Note: the PDK is modified. The flow below ran on IHP SG13G2 with a modified .lib file, in which the cells' delays, pin capacitances and power were randomly rescaled. The results are therefore not those of the original IHP SG13G2. The other PDK files (.lef, .gds, wire RC) are unchanged.

<file path="src/rtl/eq_bus_clock_gen.sv">
// Quadrature E/Q bus clock generator for a 6809-style bus, with wait-state stretch.
// Optional stretch timeout is enabled by defining STRETCH_TIMEOUT_EN.
module eq_bus_clock_gen #(
    parameter int unsigned WAIT_STATES    = 2,
    parameter int unsigned TIMEOUT_CYCLES = 40
) (
    input  logic CLK,
    input  logic RST,
    input  logic SLOW_CS,
    input  logic MRDY,
    output logic E,
    output logic Q,
    output logic CYCLE_END,
    output logic STRETCHED,
    output logic TIMEOUT
);

    typedef enum logic [2:0] {
        PH0,
        PH1,
        PH2,
        PH3,
        STRETCH
    } state_e;

    localparam logic [3:0] WS4 = 4'(WAIT_STATES);

    state_e     state_q, state_d;
    logic [3:0] wait_q, wait_d;
    logic       e_q, q_q, ce_q, st_q;
    logic       exit_ok;

`ifdef STRETCH_TIMEOUT_EN
    localparam int unsigned TW = $clog2(TIMEOUT_CYCLES + 1);
    localparam logic [TW-1:0] TC = TW'(TIMEOUT_CYCLES);

    logic [TW-1:0] tcnt_q, tcnt_d;
    logic          to_q, to_d;
`endif

    always_comb begin
        state_d = state_q;
        wait_d  = wait_q;
        exit_ok = (wait_q == 4'd0) && MRDY;
`ifdef STRETCH_TIMEOUT_EN
        tcnt_d  = tcnt_q;
        to_d    = 1'b0;
`endif
        unique case (state_q)
            PH0: state_d = PH1;
            PH1: state_d = PH2;
            PH2: begin
                state_d = PH3;
                wait_d  = SLOW_CS ? 4'd0 : WS4;
`ifdef STRETCH_TIMEOUT_EN
                tcnt_d  = '0;
`endif
            end
            PH3, STRETCH: begin
                if (wait_q != 4'd0) wait_d = wait_q - 4'd1;
                state_d = exit_ok ? PH0 : STRETCH;
`ifdef STRETCH_TIMEOUT_EN
                // Forced exit only when the normal rule would keep stretching
                if (state_q == STRETCH) begin
                    tcnt_d = tcnt_q + 1'b1;
                    if (!exit_ok && tcnt_d == TC) begin
                        state_d = PH0;
                        wait_d  = 4'd0;
                        to_d    = 1'b1;
                    end
                end
`endif
            end
            default: state_d = PH0;
        endcase
    end

    // Outputs are registered copies of the decode of the next state
    always_ff @(posedge CLK or posedge RST) begin
        if (RST) begin
            state_q <= PH0;
            wait_q  <= 4'd0;
            e_q     <= 1'b0;
            q_q     <= 1'b0;
            ce_q    <= 1'b0;
            st_q    <= 1'b0;
        end else begin
            state_q <= state_d;
            wait_q  <= wait_d;
            e_q     <= (state_d == PH2) || (state_d == PH3) || (state_d == STRETCH);
            q_q     <= (state_d == PH1) || (state_d == PH2);
            ce_q    <= (state_d == PH0);
            st_q    <= (state_d == STRETCH);
        end
    end

`ifdef STRETCH_TIMEOUT_EN
    always_ff @(posedge CLK or posedge RST) begin
        if (RST) begin
            tcnt_q <= '0;
            to_q   <= 1'b0;
        end else begin
            tcnt_q <= tcnt_d;
            to_q   <= to_d;
        end
    end

    assign TIMEOUT = to_q;
`else
    assign TIMEOUT = 1'b0;
`endif

    assign E         = e_q;
    assign Q         = q_q;
    assign CYCLE_END = ce_q;
    assign STRETCHED = st_q;

endmodule

</file>
<file path="config.mk">
export PLATFORM = ihp-sg13g2
export DESIGN_NAME = eq_bus_clock_gen
export DESIGN_NICKNAME = d
export VERILOG_FILES = /design/src/rtl/eq_bus_clock_gen.sv
export SDC_FILE = /design/constraint.sdc
export NUM_CORES = 1
export LEC_CHECK = 0
export ABC_AREA = 1
export ABC_CLOCK_PERIOD_IN_PS = 800
export BUFFER_PORTS_ARGS = -buffer_cell sg13g2_buf_2
export CELL_PAD_IN_SITES_DETAIL_PLACEMENT = 1
export CELL_PAD_IN_SITES_GLOBAL_PLACEMENT = 1
export CORE_AREA = 35 35 98 101
export DETAILED_ROUTE_END_ITERATION = 8
export DIE_AREA = 0 0 133 136
export GPL_TIMING_DRIVEN = 0
export LIB_FILES = /design/modified/sg13g2_stdcell_typ_1p20V_25C.lib
export MAX_ROUTING_LAYER = Metal4
export PLACE_DENSITY = 0.48
export SYNTH_ARGS = -nofsm -noshare
export SYNTH_HDL_FRONTEND = slang
export SYNTH_SLANG_ARGS = --single-unit
</file>
<file path="constraint.sdc">
create_clock -name CLK -period 0.8 [get_ports CLK]
set_input_delay 0.04 -clock CLK [delete_from_list [all_inputs] [get_ports CLK]]
set_output_delay 0.04 -clock CLK [all_outputs]
set_load 0.02 [all_outputs]
</file>
<file path="ihp-sg13g2_excerpts/config.mk">
# Excerpt of ihp-sg13g2/config.mk
# The design's config.mk overrides what is set with ?=.
export DONT_USE_CELLS += \
sg13g2_lgcp_1 \
sg13g2_sighold \
sg13g2_slgcp_1 \
sg13g2_dfrbp_2
export IO_PLACER_V ?= Metal2
export IO_PLACER_H ?= Metal3
export MIN_ROUTING_LAYER    ?= Metal2
export MAX_ROUTING_LAYER    ?= Metal5
</file>
<file path="ihp-sg13g2_excerpts/tech.lef">
# Excerpt of ihp-sg13g2/lef/sg13g2_tech.lef
LAYER Metal2
  TYPE ROUTING ;
  DIRECTION VERTICAL ;
  PITCH 0.48 ;
  WIDTH 0.20 ;
END Metal2
LAYER Metal3
  TYPE ROUTING ;
  DIRECTION HORIZONTAL ;
  PITCH 0.42 ;
  WIDTH 0.20 ;
END Metal3
LAYER Metal4
  TYPE ROUTING ;
  DIRECTION VERTICAL ;
  PITCH 0.48 ;
  WIDTH 0.20 ;
END Metal4
LAYER Metal5
  TYPE ROUTING ;
  DIRECTION HORIZONTAL ;
  PITCH 0.42 ;
  WIDTH 0.20 ;
END Metal5
# Excerpt of ihp-sg13g2/lef/sg13g2_stdcell.lef
SITE CoreSite
  CLASS CORE ;
  SIZE 0.48 BY 3.78 ;
END CoreSite
</file>
<file path="ihp-sg13g2_excerpts/setRC.tcl">
# Excerpt of ihp-sg13g2/setRC.tcl
# kohm/um and pF/um, for estimates until the routed wires are extracted.
set_layer_rc -layer Metal2 -resistance 2.53519E-03 -capacitance 1.69121E-04
set_layer_rc -layer Metal3 -resistance 1.54329E-03 -capacitance 1.82832E-04
set_layer_rc -layer Metal4 -resistance 6.31424E-04 -capacitance 1.66454E-04
set_layer_rc -layer Metal5 -resistance 6.84051E-04 -capacitance 8.57431E-05
set_wire_rc -signal -resistance 2.07259E-03 -capacitance 1.73072E-04
set_wire_rc -clock -resistance 2.48603E-03 -capacitance 1.44812E-04
</file>
<file path="ihp-sg13g2_excerpts/modified/cells.lib">
/* Modified .lib (not the original IHP SG13G2 values) */
/* Excerpt of the modified library that the flow read. Cells: for some kinds of gate, the type with
   the most total area after synthesis of run 1. It also covers part of the worst setup path after
   layout of run 1. Delay tables are given for some arcs of that path, cut to the rows and columns
   near its slews and loads. Further tables are examples, with their first few index points only.
   Everything else is left out. */
/* /design/modified/sg13g2_stdcell_typ_1p20V_25C.lib (modified) */
library (sg13g2_stdcell_typ_1p20V_25C) {
  delay_model : table_lookup;
  capacitive_load_unit (1,pf);
  leakage_power_unit : "1pW";
  time_unit : "1ns";
  voltage_unit : "1V";
  nom_voltage : 1.2;
  power_lut_template (POWER_7x7ds1) {
    variable_1 : input_transition_time;
    variable_2 : total_output_net_capacitance;
  }
  lu_table_template (TIMING_DELAY_7x7ds1) {
    variable_1 : input_net_transition;
    variable_2 : total_output_net_capacitance;
  }
  power_lut_template (passive_POWER_7x1ds1) {
    variable_1 : input_transition_time;
  }
  cell (sg13g2_buf_1) {
    area : 7.2576;
    cell_leakage_power : 182.023;
    pin (X) {
      direction : "output";
      function : "A";
      timing () {
        related_pin : "A";
        timing_sense : positive_unate;
        timing_type : combinational;
        cell_rise (TIMING_DELAY_7x7ds1) {
          index_1 ("0.0186, 0.0966, 0.174");
          index_2 ("0.001, 0.0234");
          values ( \
            "0.0303175, 0.0703421", \
            "0.0506143, 0.0910291", \
            "0.0633107, 0.104175" \
          );
        }
      }
    }
    pin (A) {
      direction : "input";
      capacitance : 0.00226339;
    }
  }
  cell (sg13g2_dfrbpq_1) {
    area : 48.9888;
    cell_leakage_power : 439.044;
    pin (Q) {
      direction : "output";
      function : "IQ";
      timing () {
        related_pin : "CLK";
        timing_sense : non_unate;
        timing_type : rising_edge;
        cell_rise (TIMING_DELAY_7x7ds1) {
          index_1 ("0.0186, 0.0966");
          index_2 ("0.001, 0.0234, 0.039, 0.0648");
          values ( \
            "0.168817, 0.23928, 0.286062, 0.363681", \
            "0.209394, 0.280478, 0.327385, 0.404618" \
          );
        }
      }
    }
    pin (CLK) {
      direction : "input";
      capacitance : 0.00238192;
      internal_power () {
        rise_power (passive_POWER_7x1ds1) {
          index_1 ("0.0186, 0.0966, 0.174");
          values ( \
            "0.0129248, 0.0124728, 0.0125037" \
          );
        }
      }
    }
    pin (D) {
      direction : "input";
      capacitance : 0.00122087;
    }
    pin (RESET_B) {
      direction : "input";
      capacitance : 0.00437453;
    }
    ff (IQ,IQN) {
      clear : "RESET_B'";
      clocked_on : "CLK";
      next_state : "D";
    }
  }
  cell (sg13g2_inv_1) {
    area : 5.4432;
    cell_leakage_power : 87.5744;
    pin (Y) {
      direction : "output";
      function : "!(A)";
    }
    pin (A) {
      direction : "input";
      capacitance : 0.00349829;
    }
  }
  cell (sg13g2_inv_4) {
    area : 10.8864;
    pin (Y) {
      direction : "output";
      function : "!(A)";
      timing () {
        related_pin : "A";
        timing_sense : negative_unate;
        timing_type : combinational;
        cell_fall (TIMING_DELAY_7x7ds1) {
          index_1 ("0.0186, 0.0966, 0.174");
          index_2 ("0.001, 0.0936");
          values ( \
            "0.0148008, 0.065624", \
            "0.0291021, 0.107086", \
            "0.0363398, 0.137981" \
          );
        }
      }
    }
    pin (A) {
      direction : "input";
      capacitance : 0.0136897;
    }
  }
  cell (sg13g2_nand2_1) {
    area : 7.2576;
    cell_leakage_power : 95.8698;
    pin (Y) {
      direction : "output";
      function : "!(A*B)";
      timing () {
        related_pin : "A";
        timing_sense : negative_unate;
        timing_type : combinational;
        cell_fall (TIMING_DELAY_7x7ds1) {
          index_1 ("0.0186, 0.0966");
          index_2 ("0.001, 0.0234");
          values ( \
            "0.021406, 0.0881408", \
            "0.0375812, 0.117575" \
          );
        }
      }
      internal_power () {
        related_pin : "B";
        rise_power (POWER_7x7ds1) {
          index_1 ("0.0186, 0.0966, 0.174");
          index_2 ("0.001, 0.0234");
          values ( \
            "0.00303068, 0.0032599", \
            "0.00279366, 0.0030484", \
            "0.00297441, 0.00295259" \
          );
        }
      }
    }
    pin (A) {
      direction : "input";
      capacitance : 0.00317452;
    }
    pin (B) {
      direction : "input";
      capacitance : 0.00327593;
    }
  }
  cell (sg13g2_nand2_2) {
    area : 10.8864;
    pin (Y) {
      direction : "output";
      function : "!(A*B)";
      timing () {
        related_pin : "A";
        timing_sense : negative_unate;
        timing_type : combinational;
        cell_rise (TIMING_DELAY_7x7ds1) {
          index_1 ("0.0186, 0.0966");
          index_2 ("0.001, 0.0468");
          values ( \
            "0.0145158, 0.0615521", \
            "0.02767, 0.0918399" \
          );
        }
      }
    }
    pin (A) {
      direction : "input";
      capacitance : 0.00615078;
    }
    pin (B) {
      direction : "input";
      capacitance : 0.00628444;
    }
  }
  cell (sg13g2_nor2_1) {
    area : 7.2576;
    cell_leakage_power : 72.1434;
    pin (Y) {
      direction : "output";
      function : "!(A+B)";
      internal_power () {
        related_pin : "B";
        rise_power (POWER_7x7ds1) {
          index_1 ("0.0186, 0.0966");
          index_2 ("0.001, 0.0234, 0.039");
          values ( \
            "0.00266232, 0.00316028, 0.00316326", \
            "0.00256289, 0.00285839, 0.00290072" \
          );
        }
      }
    }
    pin (A) {
      direction : "input";
      capacitance : 0.00264539;
    }
    pin (B) {
      direction : "input";
      capacitance : 0.00253958;
    }
  }
  cell (sg13g2_nor2_2) {
    area : 10.8864;
    pin (Y) {
      direction : "output";
      function : "!(A+B)";
      timing () {
        related_pin : "A";
        timing_sense : negative_unate;
        timing_type : combinational;
        cell_rise (TIMING_DELAY_7x7ds1) {
          index_1 ("0.0186, 0.0966");
          index_2 ("0.001, 0.0234");
          values ( \
            "0.0279702, 0.0754041", \
            "0.044537, 0.0971976" \
          );
        }
      }
    }
    pin (A) {
      direction : "input";
      capacitance : 0.00504889;
    }
    pin (B) {
      direction : "input";
      capacitance : 0.00487576;
    }
  }
  cell (sg13g2_or2_1) {
    area : 9.072;
    cell_leakage_power : 193.024;
    pin (X) {
      direction : "output";
      function : "(A+B)";
      timing () {
        related_pin : "B";
        timing_sense : positive_unate;
        timing_type : combinational;
        cell_rise (TIMING_DELAY_7x7ds1) {
          index_1 ("0.0186, 0.0966");
          index_2 ("0.001, 0.0234, 0.039");
          values ( \
            "0.0459278, 0.103678, 0.141804", \
            "0.0760008, 0.134365, 0.17262" \
          );
        }
      }
    }
    pin (A) {
      direction : "input";
      capacitance : 0.00278969;
    }
    pin (B) {
      direction : "input";
      capacitance : 0.00259575;
    }
  }
  cell (sg13g2_tielo) {
    area : 7.2576;
    cell_leakage_power : 65.3682;
    pin (L_LO) {
      direction : "output";
      function : "0";
    }
  }
  cell (sg13g2_xnor2_1) {
    area : 14.5152;
    cell_leakage_power : 340.842;
    pin (Y) {
      direction : "output";
      function : "!(A^B)";
      timing () {
        related_pin : "A";
        timing_sense : non_unate;
        timing_type : combinational;
        cell_rise (TIMING_DELAY_7x7ds1) {
          index_1 ("0.0186, 0.0966");
          index_2 ("0.001, 0.0234");
          values ( \
            "0.0342695, 0.117441", \
            "0.0516208, 0.137707" \
          );
        }
      }
    }
    pin (A) {
      direction : "input";
      capacitance : 0.00545314;
    }
    pin (B) {
      direction : "input";
      capacitance : 0.00493566;
    }
  }
}
</file>
The following results are with the modified .lib, not the original.
# After elaboration in Yosys (flattened, before gate mapping)
# Cells that the tools add are included.
totals:
  reg_bits: 11
  latch_bits: 0
  ramBits: 0
  romBits: 0
  inputBits: 4
  output_inout_bits: 5
  elab_cells: 32
  n_memories: 0
classes:
  addsub: 1
  mul: 0
  div_mod_pow: 0
  order_cmp: 0
  eq_ne: 9
  shifts: 0
  n_mux: 5
  bitwise_logic: 0
  n_reduce_logical: 11
op_table:
  columns: ["op", "n"]
  rows:
  - ["equality test 3 x 2 -> 1 bit, second input constant", 4]
  - ["one-hot mux 3 bit (4 select lines)", 1]
  - ["one-hot mux 4 bit (2 select lines)", 1]
  - ["equality test 3 x 1 -> 1 bit, second input constant", 2]
  - ["equality test 3 bit, second input constant", 2]
  - ["zero test 3 bit", 2]
  - ["zero test 4 bit", 1]
  - ["2-to-1 mux 4 bit", 1]
  - ["nonzero test 4 bit", 1]
  - ["subtractor 4 x 1 -> 4 bit, second input constant", 1]
  - ["logical OR 1 bit", 3]
  - ["2-to-1 mux 3 bit", 1]
  - ["2-to-1 mux 2 bit", 1]
  - ["inequality test 2 bit, second input constant", 1]
  - ["AND reduction 2 bit", 1]
  - ["nonzero test 2 bit", 1]
  - ["OR reduction 2 bit", 1]
  - ["logical AND 1 bit", 1]

# Logic depth before layout (Yosys ltp)
# Gate-level depths: netlist of run 1.
depth:
  depth_word: 7
  depth_mapped: 8
  mapped_depth_nobuf: 8

# Least setup slack after synthesis of run 1
# OpenSTA, ideal clock, no wires.
synth_path:
  path_type: "register to register"
  from: "register, netlist name STRETCHED"
  to: "register e_q (netlist: E)"
  setup_time_ps: 123
  arrival_ps: 565
  t_required_ps: 677
  path_slack_ps: 112
  path_stages_with_launch: 8
  n_path_buf: 0
  synth_period_minus_slack_ps: 688
  path_cell_list: "dfrbpq_1 > inv_4 > nor2_2 > nand2_1 > nand2_2 > inv_4 > nor2_2 > or2_1"
synth_lines:
  columns: ["item", "line", "source"]
  rows:
  - ["end signal, assigned", "90", "e_q <= (state_d == PH2) || (state_d == PH3) || (state_d == STRETCH);"]
  - ["end, declared", "30", "logic e_q, q_q, ce_q, st_q;"]

# The excerpt's cells in the synthesized netlist of run 1
synth_cell_usage:
  columns: ["lib_cell", "n", "area_um2"]
  rows:
  - ["dfrbpq_1", 10, 489.9]
  - ["nor2_1", 18, 130.6]
  - ["nand2_1", 9, 65.3]
  - ["xnor2_1", 3, 43.5]
  - ["nor2_2", 3, 32.7]
  - ["inv_1", 4, 21.8]
  - ["inv_4", 2, 21.8]
  - ["nand2_2", 2, 21.8]
  - ["or2_1", 1, 9.1]
  - ["buf_1", 1, 7.3]
  - ["tielo", 1, 7.3]
  - ["other types (6)", 8, 92.5]
  - ["all cells", 62, 943.5]

# Worst setup path after layout of run 1, arc by arc
# Loads are pin plus wire capacitance. Wire resistance can move a delay away from a plain table lookup.
layout_launch:
  path_type: "register to register"
  launch_clk_at_ns: 0.0932
layout_arcs:
  columns: ["lib_cell", "arc", "edge_in_out", "wire_delay_in_ns", "input_slew_ns", "load_cap_pF", "cell_delay_ns"]
  rows:
  - ["dfrbpq_1", "CLK to Q", "rise to rise", 0.0000, 0.0351, 0.0312, 0.2710]
  - ["inv_4", "A to Y", "rise to fall", 0.0005, 0.1424, 0.0134, 0.0457]
  - ["nor2_2", "B to Y", "fall to rise", 0.0001, 0.0317, 0.0039, 0.0310]
  - ["nand2_1", "A to Y", "rise to fall", 0.0000, 0.0282, 0.0119, 0.0565]
  - ["nand2_2", "A to Y", "fall to rise", 0.0001, 0.0555, 0.0197, 0.0431]
  - ["inv_4", "A to Y", "rise to fall", 0.0003, 0.0449, 0.0219, 0.0330]
  - ["nor2_2", "A to Y", "fall to rise", 0.0004, 0.0240, 0.0106, 0.0494]
  - ["or2_1", "B to X", "rise to rise", 0.0001, 0.0419, 0.0017, 0.0567]
layout_capture:
  arrival_ns: 0.6812
  t_required_ns: 0.7750
  path_slack_ns: 0.0938

The following results are with the modified .lib, not the original.
==> results of run 1 <==
-- critical path: cells and delay by family (launching register included) --
| family | cells | cell delay [ns] |
|---|---|---|
| DFF | 1 | 0.27 |
| buffers and inverters | 2 | 0.08 |
| and+or+nand+nor | 5 | 0.24 |
-- layer usage --
metal   wire length [um]  up-vias  global-route usage (%)
Metal5                 0        -                       -
Metal4                 0        0                       0
Metal3               787        0                    2.46
Metal2               907      158                    3.25
Metal1                 -      215                       -
-- logic make-up (layout without fill, tap and decap cells) --
group         Yosys count  count (layout)  synth area share (%)
simple gates           41              41                  37.3
flops                  10              10                  51.9
buf+inv                 7              18                  5.38
xor+xnor                3               3                  4.62
other cells             1               1                 0.769
-- through the flow --
stage,cell area [um^2],setup WS [ns]
after global placement,1010,0.0914
after detailed placement,1010,0.0935
final,1040,0.0938
after global routing,1040,0.0152
after CTS,1040,0.0792
after floorplan,943,0.112
-- sequential cells by signal (all words and copies together) (netlist names) --
| name | count |
|---|---|
| CYCLE_END | 1 |
| E | 1 |
| Q | 1 |
| STRETCHED | 1 |
| state_q | 2 |
| wait_q | 4 |
-- Yosys cell counts --
cell type	number
sg13g2_nand3b_1	1
sg13g2_nand3_1	2
sg13g2_nor3_2	1
sg13g2_buf_1	1
sg13g2_tielo	1
sg13g2_nand2_1	9
sg13g2_xnor2_1	3
sg13g2_nand2_2	2
sg13g2_inv_4	2
sg13g2_nor3_1	2
sg13g2_nand2b_2	1
sg13g2_nor2b_2	1
sg13g2_dfrbpq_1	10
sg13g2_nor2_2	3
sg13g2_inv_1	4
sg13g2_nor2_1	18
sg13g2_or2_1	1
-- where the power goes --
part           total, mW  internal [mW]  switching (mW)
combinational      0.803          0.414           0.389
clock              0.187         0.0875          0.0990
sequential          1.30           1.18           0.121
-- worst max path at each step --
stage	depth (start not counted)	endpoint	slack (ns)	start
after global routing	5	wait_q[2]	0.02	STRETCHED
after floorplan	7	E	0.11	STRETCHED
after global placement	5	wait_q[2]	0.09	STRETCHED
final	7	E	0.09	STRETCHED
after CTS	5	wait_q[2]	0.08	STRETCHED
after detailed placement	6	wait_q[2]	0.09	STRETCHED
-- cell type report --
class	count	area (um^2)
Sequential cell	10	490
Buffer	1	7.26
Multi-Input combinational cell	44	396
Fill cell	294	2760
Timing Repair Buffer	8	70.8
Clock buffer	3	27.2
Tie cell	1	7.26
Inverter	6	43.5
==> flow_summary.yaml, run 1 <==
logic_synthesis:
  synth.avg_cell_area_um2: 15.2
  post_synthesis_sequential_area_ratio_pct: 51.9
  yosys-top-cells-area: "sg13g2_dfrbpq_1 52%, sg13g2_nor2_1 14%, sg13g2_nand2_1 6.9%"
  netlist.area_leader.share_pct: 51.9
  synthesis.area_um2: 943
  synthesis.instances: 62
  synth_cell_type_count: 17
  ys.warnings.count: 1
  ys_seq_elements: 10
  synth_fp_nets: 66
  post-synth-top-area-cell: "sg13g2_dfrbpq_1"
final_layout:
  area_delta_synth_final_pct: 10.4
  final_core_utilization_pct: 27.4
  fraction_of_layout_instances_using_a_drive_strength_above_1_pct: 27.4
  count_of_placed_standard_cells_in_the_final_layout_fillers_left_out: 73
  antenna_cells_inserted: 0
  final_nets: 79
  commonest_cells_after_routing_fill_and_taps_aside: "18 x sg13g2_nor2_1, 10 x sg13g2_dfrbpq_1, 10 x sg13g2_buf_2, 9 x sg13g2_nand2_1, 4 x sg13g2_inv_1"
  most_frequent_standard_cell_in_the_layout_excluding_fill_and_tap_cells: "sg13g2_nor2_1"
cts:
  hold_buffer_count_at_cts: 0
  cts-resized-gates: 0
  clock_tree_from_tritoncts: "done"
  cts.repair_timing.setup_buffer_count: 0
  path_clk_slew_ns: 0.04
  clkSinkCount: 10
  worst_skew_pair.late_latency_ns: 0.09
  cts.path.max_buffers: 2
  htree_levels: 1
  number_of_cts_inserted_buffers: 3
  clock-root-buffer: "sg13g2_buf_2"
floorplanning:
  chipHeight_um: 136
  coreArea_um2: 3800
  i_o_pin_count: 9
  fp-row-count: 16
  floorplan.initialDensity_pct: 24.8
  die_area_um2: 18100
  die_w_um: 133
  taps: 0
timing:
  slew_headroom_pct: 94.3
  totalNegativeSetupSlack_ns: 0
  slew_violations: 0
  final_period_minus_worst_setup_slack_ns: 0.706
  maxClockFrequency_mhz: 1420
  setup-violations-final: 0
  timing.final.hold_violations: 0
  finalClockSkew_ns: 0.00237
  max_fanout_violation_count: 0
  worst_hold_slack_ns: 0.103
  tightest_pin_transition_ns: 0.142
  grt_setup_unrepaired: "no"
  timing.final.crit_share_pct: 88.3
drt:
  wl_per_cell_um: 23.2
  dr_total_vias: 373
  finalWirelength_um: 1690
  initial_detailed_routing_violation_count: 12
  vias_per_cell: 5.11
  remaining_drc_errors: 0
  firstDrtPassIters: 2
  ant_nets: 0
worst_setup_path:
  critPathMaxStageDelay_ns: 0.27
  r2r_end: "E"
  worst-r2r-setup-slack_ns: 0.09
  required_ns: 0.78
  critical_path_class: "reg -> reg"
  regToRegStartpoint: "STRETCHED"
  crit_chain: "inv_4, nor2_2, nand2_1, nand2_2, inv_4, nor2_2, or2_1"
  worstSetupEndpointType: "register"
  slowest_stage_cell_on_the_critical_path: "sg13g2_dfrbpq_1"
  r2r_cells: 7
  timing.critical_path.from_type: "register"
  critical_path_arrival_ns: 0.68
  crit_fanout: 5
power:
  ir_drop_worst_vdd_uv: 9880
  final_total_pwr_mw: 2.29
  total_leakage_power_nw: 189
  total_power_per_unit_cell_area_nw_per_um2: 2200
min_path:
  worstHoldStart: "MRDY"
  min_to: "STRETCHED"
  min_path_cells: 3
  timing.hold.worst.class: "in -> reg"
global_routing:
  grt_pass1_vias: 392
  grt_start_max_net_pins: 9
  grt_first_pass_wirelength_um: 2560
  grt_remaining_overflow: 0
  track_usage_pct: 1.95
  grt_antenna_before_repair: 0
placed_design:
  gp_routability_congestion: 0.577
  placed_cells: 70
  place_hpwl_um: 1390
  place.port_buffers: 7
status:
  result_of_the_run: "completed"
flow_run:
  cap_viol_max_count: 0
Power figures use the tool's default switching activity.
==> inputs of run 2 (changes only) <==
Settings changed: CTS_CLUSTER_SIZE set to 6, HOLD_SLACK_MARGIN set to 0.08, REMOVE_ABC_BUFFERS set to 1.
The following results are with the modified .lib, not the original.
==> flow_summary.yaml, run 2 (same netlist as run 1, synthesis figures left out) <==
cts:
  path_clk_slew_ns: 0.03
  cts-resized-gates: 0
  cts.repair_timing.setup_buffer_count: 0
  htree_levels: 1
  hold_buffer_count_at_cts: 0
  clkSinkCount: 10
  clock_tree_from_tritoncts: "done"
  worst_skew_pair.late_latency_ns: 0.09
  cts.path.max_buffers: 2
  clock-root-buffer: "sg13g2_buf_2"
  number_of_cts_inserted_buffers: 3
global_routing:
  grt_antenna_before_repair: 0
  grt_start_max_net_pins: 9
  grt_pass1_vias: 423
  track_usage_pct: 2.01
  grt_first_pass_wirelength_um: 2730
  grt_remaining_overflow: 0
floorplanning:
  coreArea_um2: 3800
  floorplan.initialDensity_pct: 24.8
  die_area_um2: 18100
  fp-row-count: 16
  i_o_pin_count: 9
  die_w_um: 133
  chipHeight_um: 136
  taps: 0
timing:
  tightest_pin_transition_ns: 0.137
  setup-violations-final: 0
  finalClockSkew_ns: 0.00188
  totalNegativeSetupSlack_ns: 0
  timing.final.hold_violations: 0
  timing.final.crit_share_pct: 87.3
  grt_setup_unrepaired: "no"
  max_fanout_violation_count: 0
  slew_violations: 0
  final_period_minus_worst_setup_slack_ns: 0.699
  slew_headroom_pct: 94.5
  maxClockFrequency_mhz: 1430
worst_setup_path:
  timing.critical_path.from_type: "register"
  regToRegStartpoint: "STRETCHED"
  crit_path_start: "STRETCHED"
  required_ns: 0.77
  cp_common_cell: "sg13g2_nor2_1"
  worstSetupEndpointType: "register"
  critical_path_arrival_ns: 0.67
  crit_chain: "nor2_1, nor2_1, nor2_2, nor2_1, nor2_1"
  slowest_stage_cell_on_the_critical_path: "sg13g2_dfrbpq_1"
  critPathMaxStageDelay_ns: 0.25
  critical_path_class: "reg -> reg"
  crit_fanout: 5
min_path:
  timing.hold.worst.class: "in -> reg"
  worstHoldStart: "MRDY"
placed_design:
  place_hpwl_um: 1380
  gp_routability_congestion: 0.570
  place.port_buffers: 7
  detailed_place.area_um2: 1010
  placed_cells: 69
power:
  total_power_per_unit_cell_area_nw_per_um2: 2220
  final_total_pwr_mw: 2.30
  ir_drop_worst_vdd_uv: 5930
  total_leakage_power_nw: 191
final_layout:
  final_nets: 78
  antenna_cells_inserted: 0
  largest_register_ffs: 4
  fraction_of_layout_instances_using_a_drive_strength_above_1_pct: 27.8
  most_frequent_standard_cell_in_the_layout_excluding_fill_and_tap_cells: "sg13g2_nor2_1"
  commonest_cells_after_routing_fill_and_taps_aside: "18 x sg13g2_nor2_1, 10 x sg13g2_dfrbpq_1, 10 x sg13g2_buf_2, 9 x sg13g2_nand2_1, 4 x sg13g2_inv_1"
  regMostFlops: "wait_q"
  final_core_utilization_pct: 27.2
  biggestRegsByFlops: "wait_q: 4 flops, state_q: 2 flops"
  final_area_um2: 1030
  area_delta_synth_final_pct: 9.62
  count_of_placed_standard_cells_in_the_final_layout_fillers_left_out: 72
drt:
  initial_detailed_routing_violation_count: 18
  dr_total_vias: 381
  wl_per_cell_um: 24.1
  vias_per_cell: 5.29
  remaining_drc_errors: 0
  finalWirelength_um: 1740
  ant_nets: 0
  firstDrtPassIters: 3
flow_run:
  cap_viol_max_count: 0
status:
  result_of_the_run: "completed"
-- run 2: cell count changes in the layout (fill, tap and decap cells not counted), sizes merged --
cell  change
buf       -1
-- run 2: worst paths after layout --
path	to	slack, ns	cells past startpoint
worst max-delay path	wait_q[0]	0.10	5
worst min register to register	wait_q[3]	0.31	2
worst max register to register	wait_q[0]	0.10	5
worst min-delay path	STRETCHED	0.10	3
min in group asynchronous	wait_q[1]	0.16	2
max in group asynchronous	Q	0.46	3
-- run 2: critical path: cells and delay by family, from the launching register on --
family / cells / cell delay, ns
simple gates: 5 / 0.33
flops: 1 / 0.25
-- run 2: metrics by stage --
stage | hold slack [ns] | worst slack (ns)
6_report | 0.102 | 0.101
2_1_floorplan | 0.158 | 0.112
5_1_grt | 0.0994 | 0.0172
3_5_place_dp | 0.203 | 0.0868
4_1_cts | 0.101 | 0.0792
3_3_place_gp | 0.199 | 0.0952
-- run 2: area by class of cell --
type                       count  area (um^2)
fill                         291         2770
sequential                    10          490
multi-input combinational     44          396
timing repair buffer           8         70.8
inverter                       6         43.5
clock buffer                   3         27.2
tie                            1         7.26
-- run 2: metal layers --
| layer | share of wire [%] | global-route usage, % | wire length (um) |
|---|---|---|---|
| Metal5 | 0 | - | 0 |
| Metal2 | 52 | 3.42 | 902 |
| Metal3 | 48 | 2.46 | 834 |
| Metal4 | 0 | 0 | 0 |
-- run 2: report_power, final --
part,internal [mW],switching [mW]
Sequential,1.18,0.126
Clock,0.0875,0.0993
Combinational,0.413,0.395
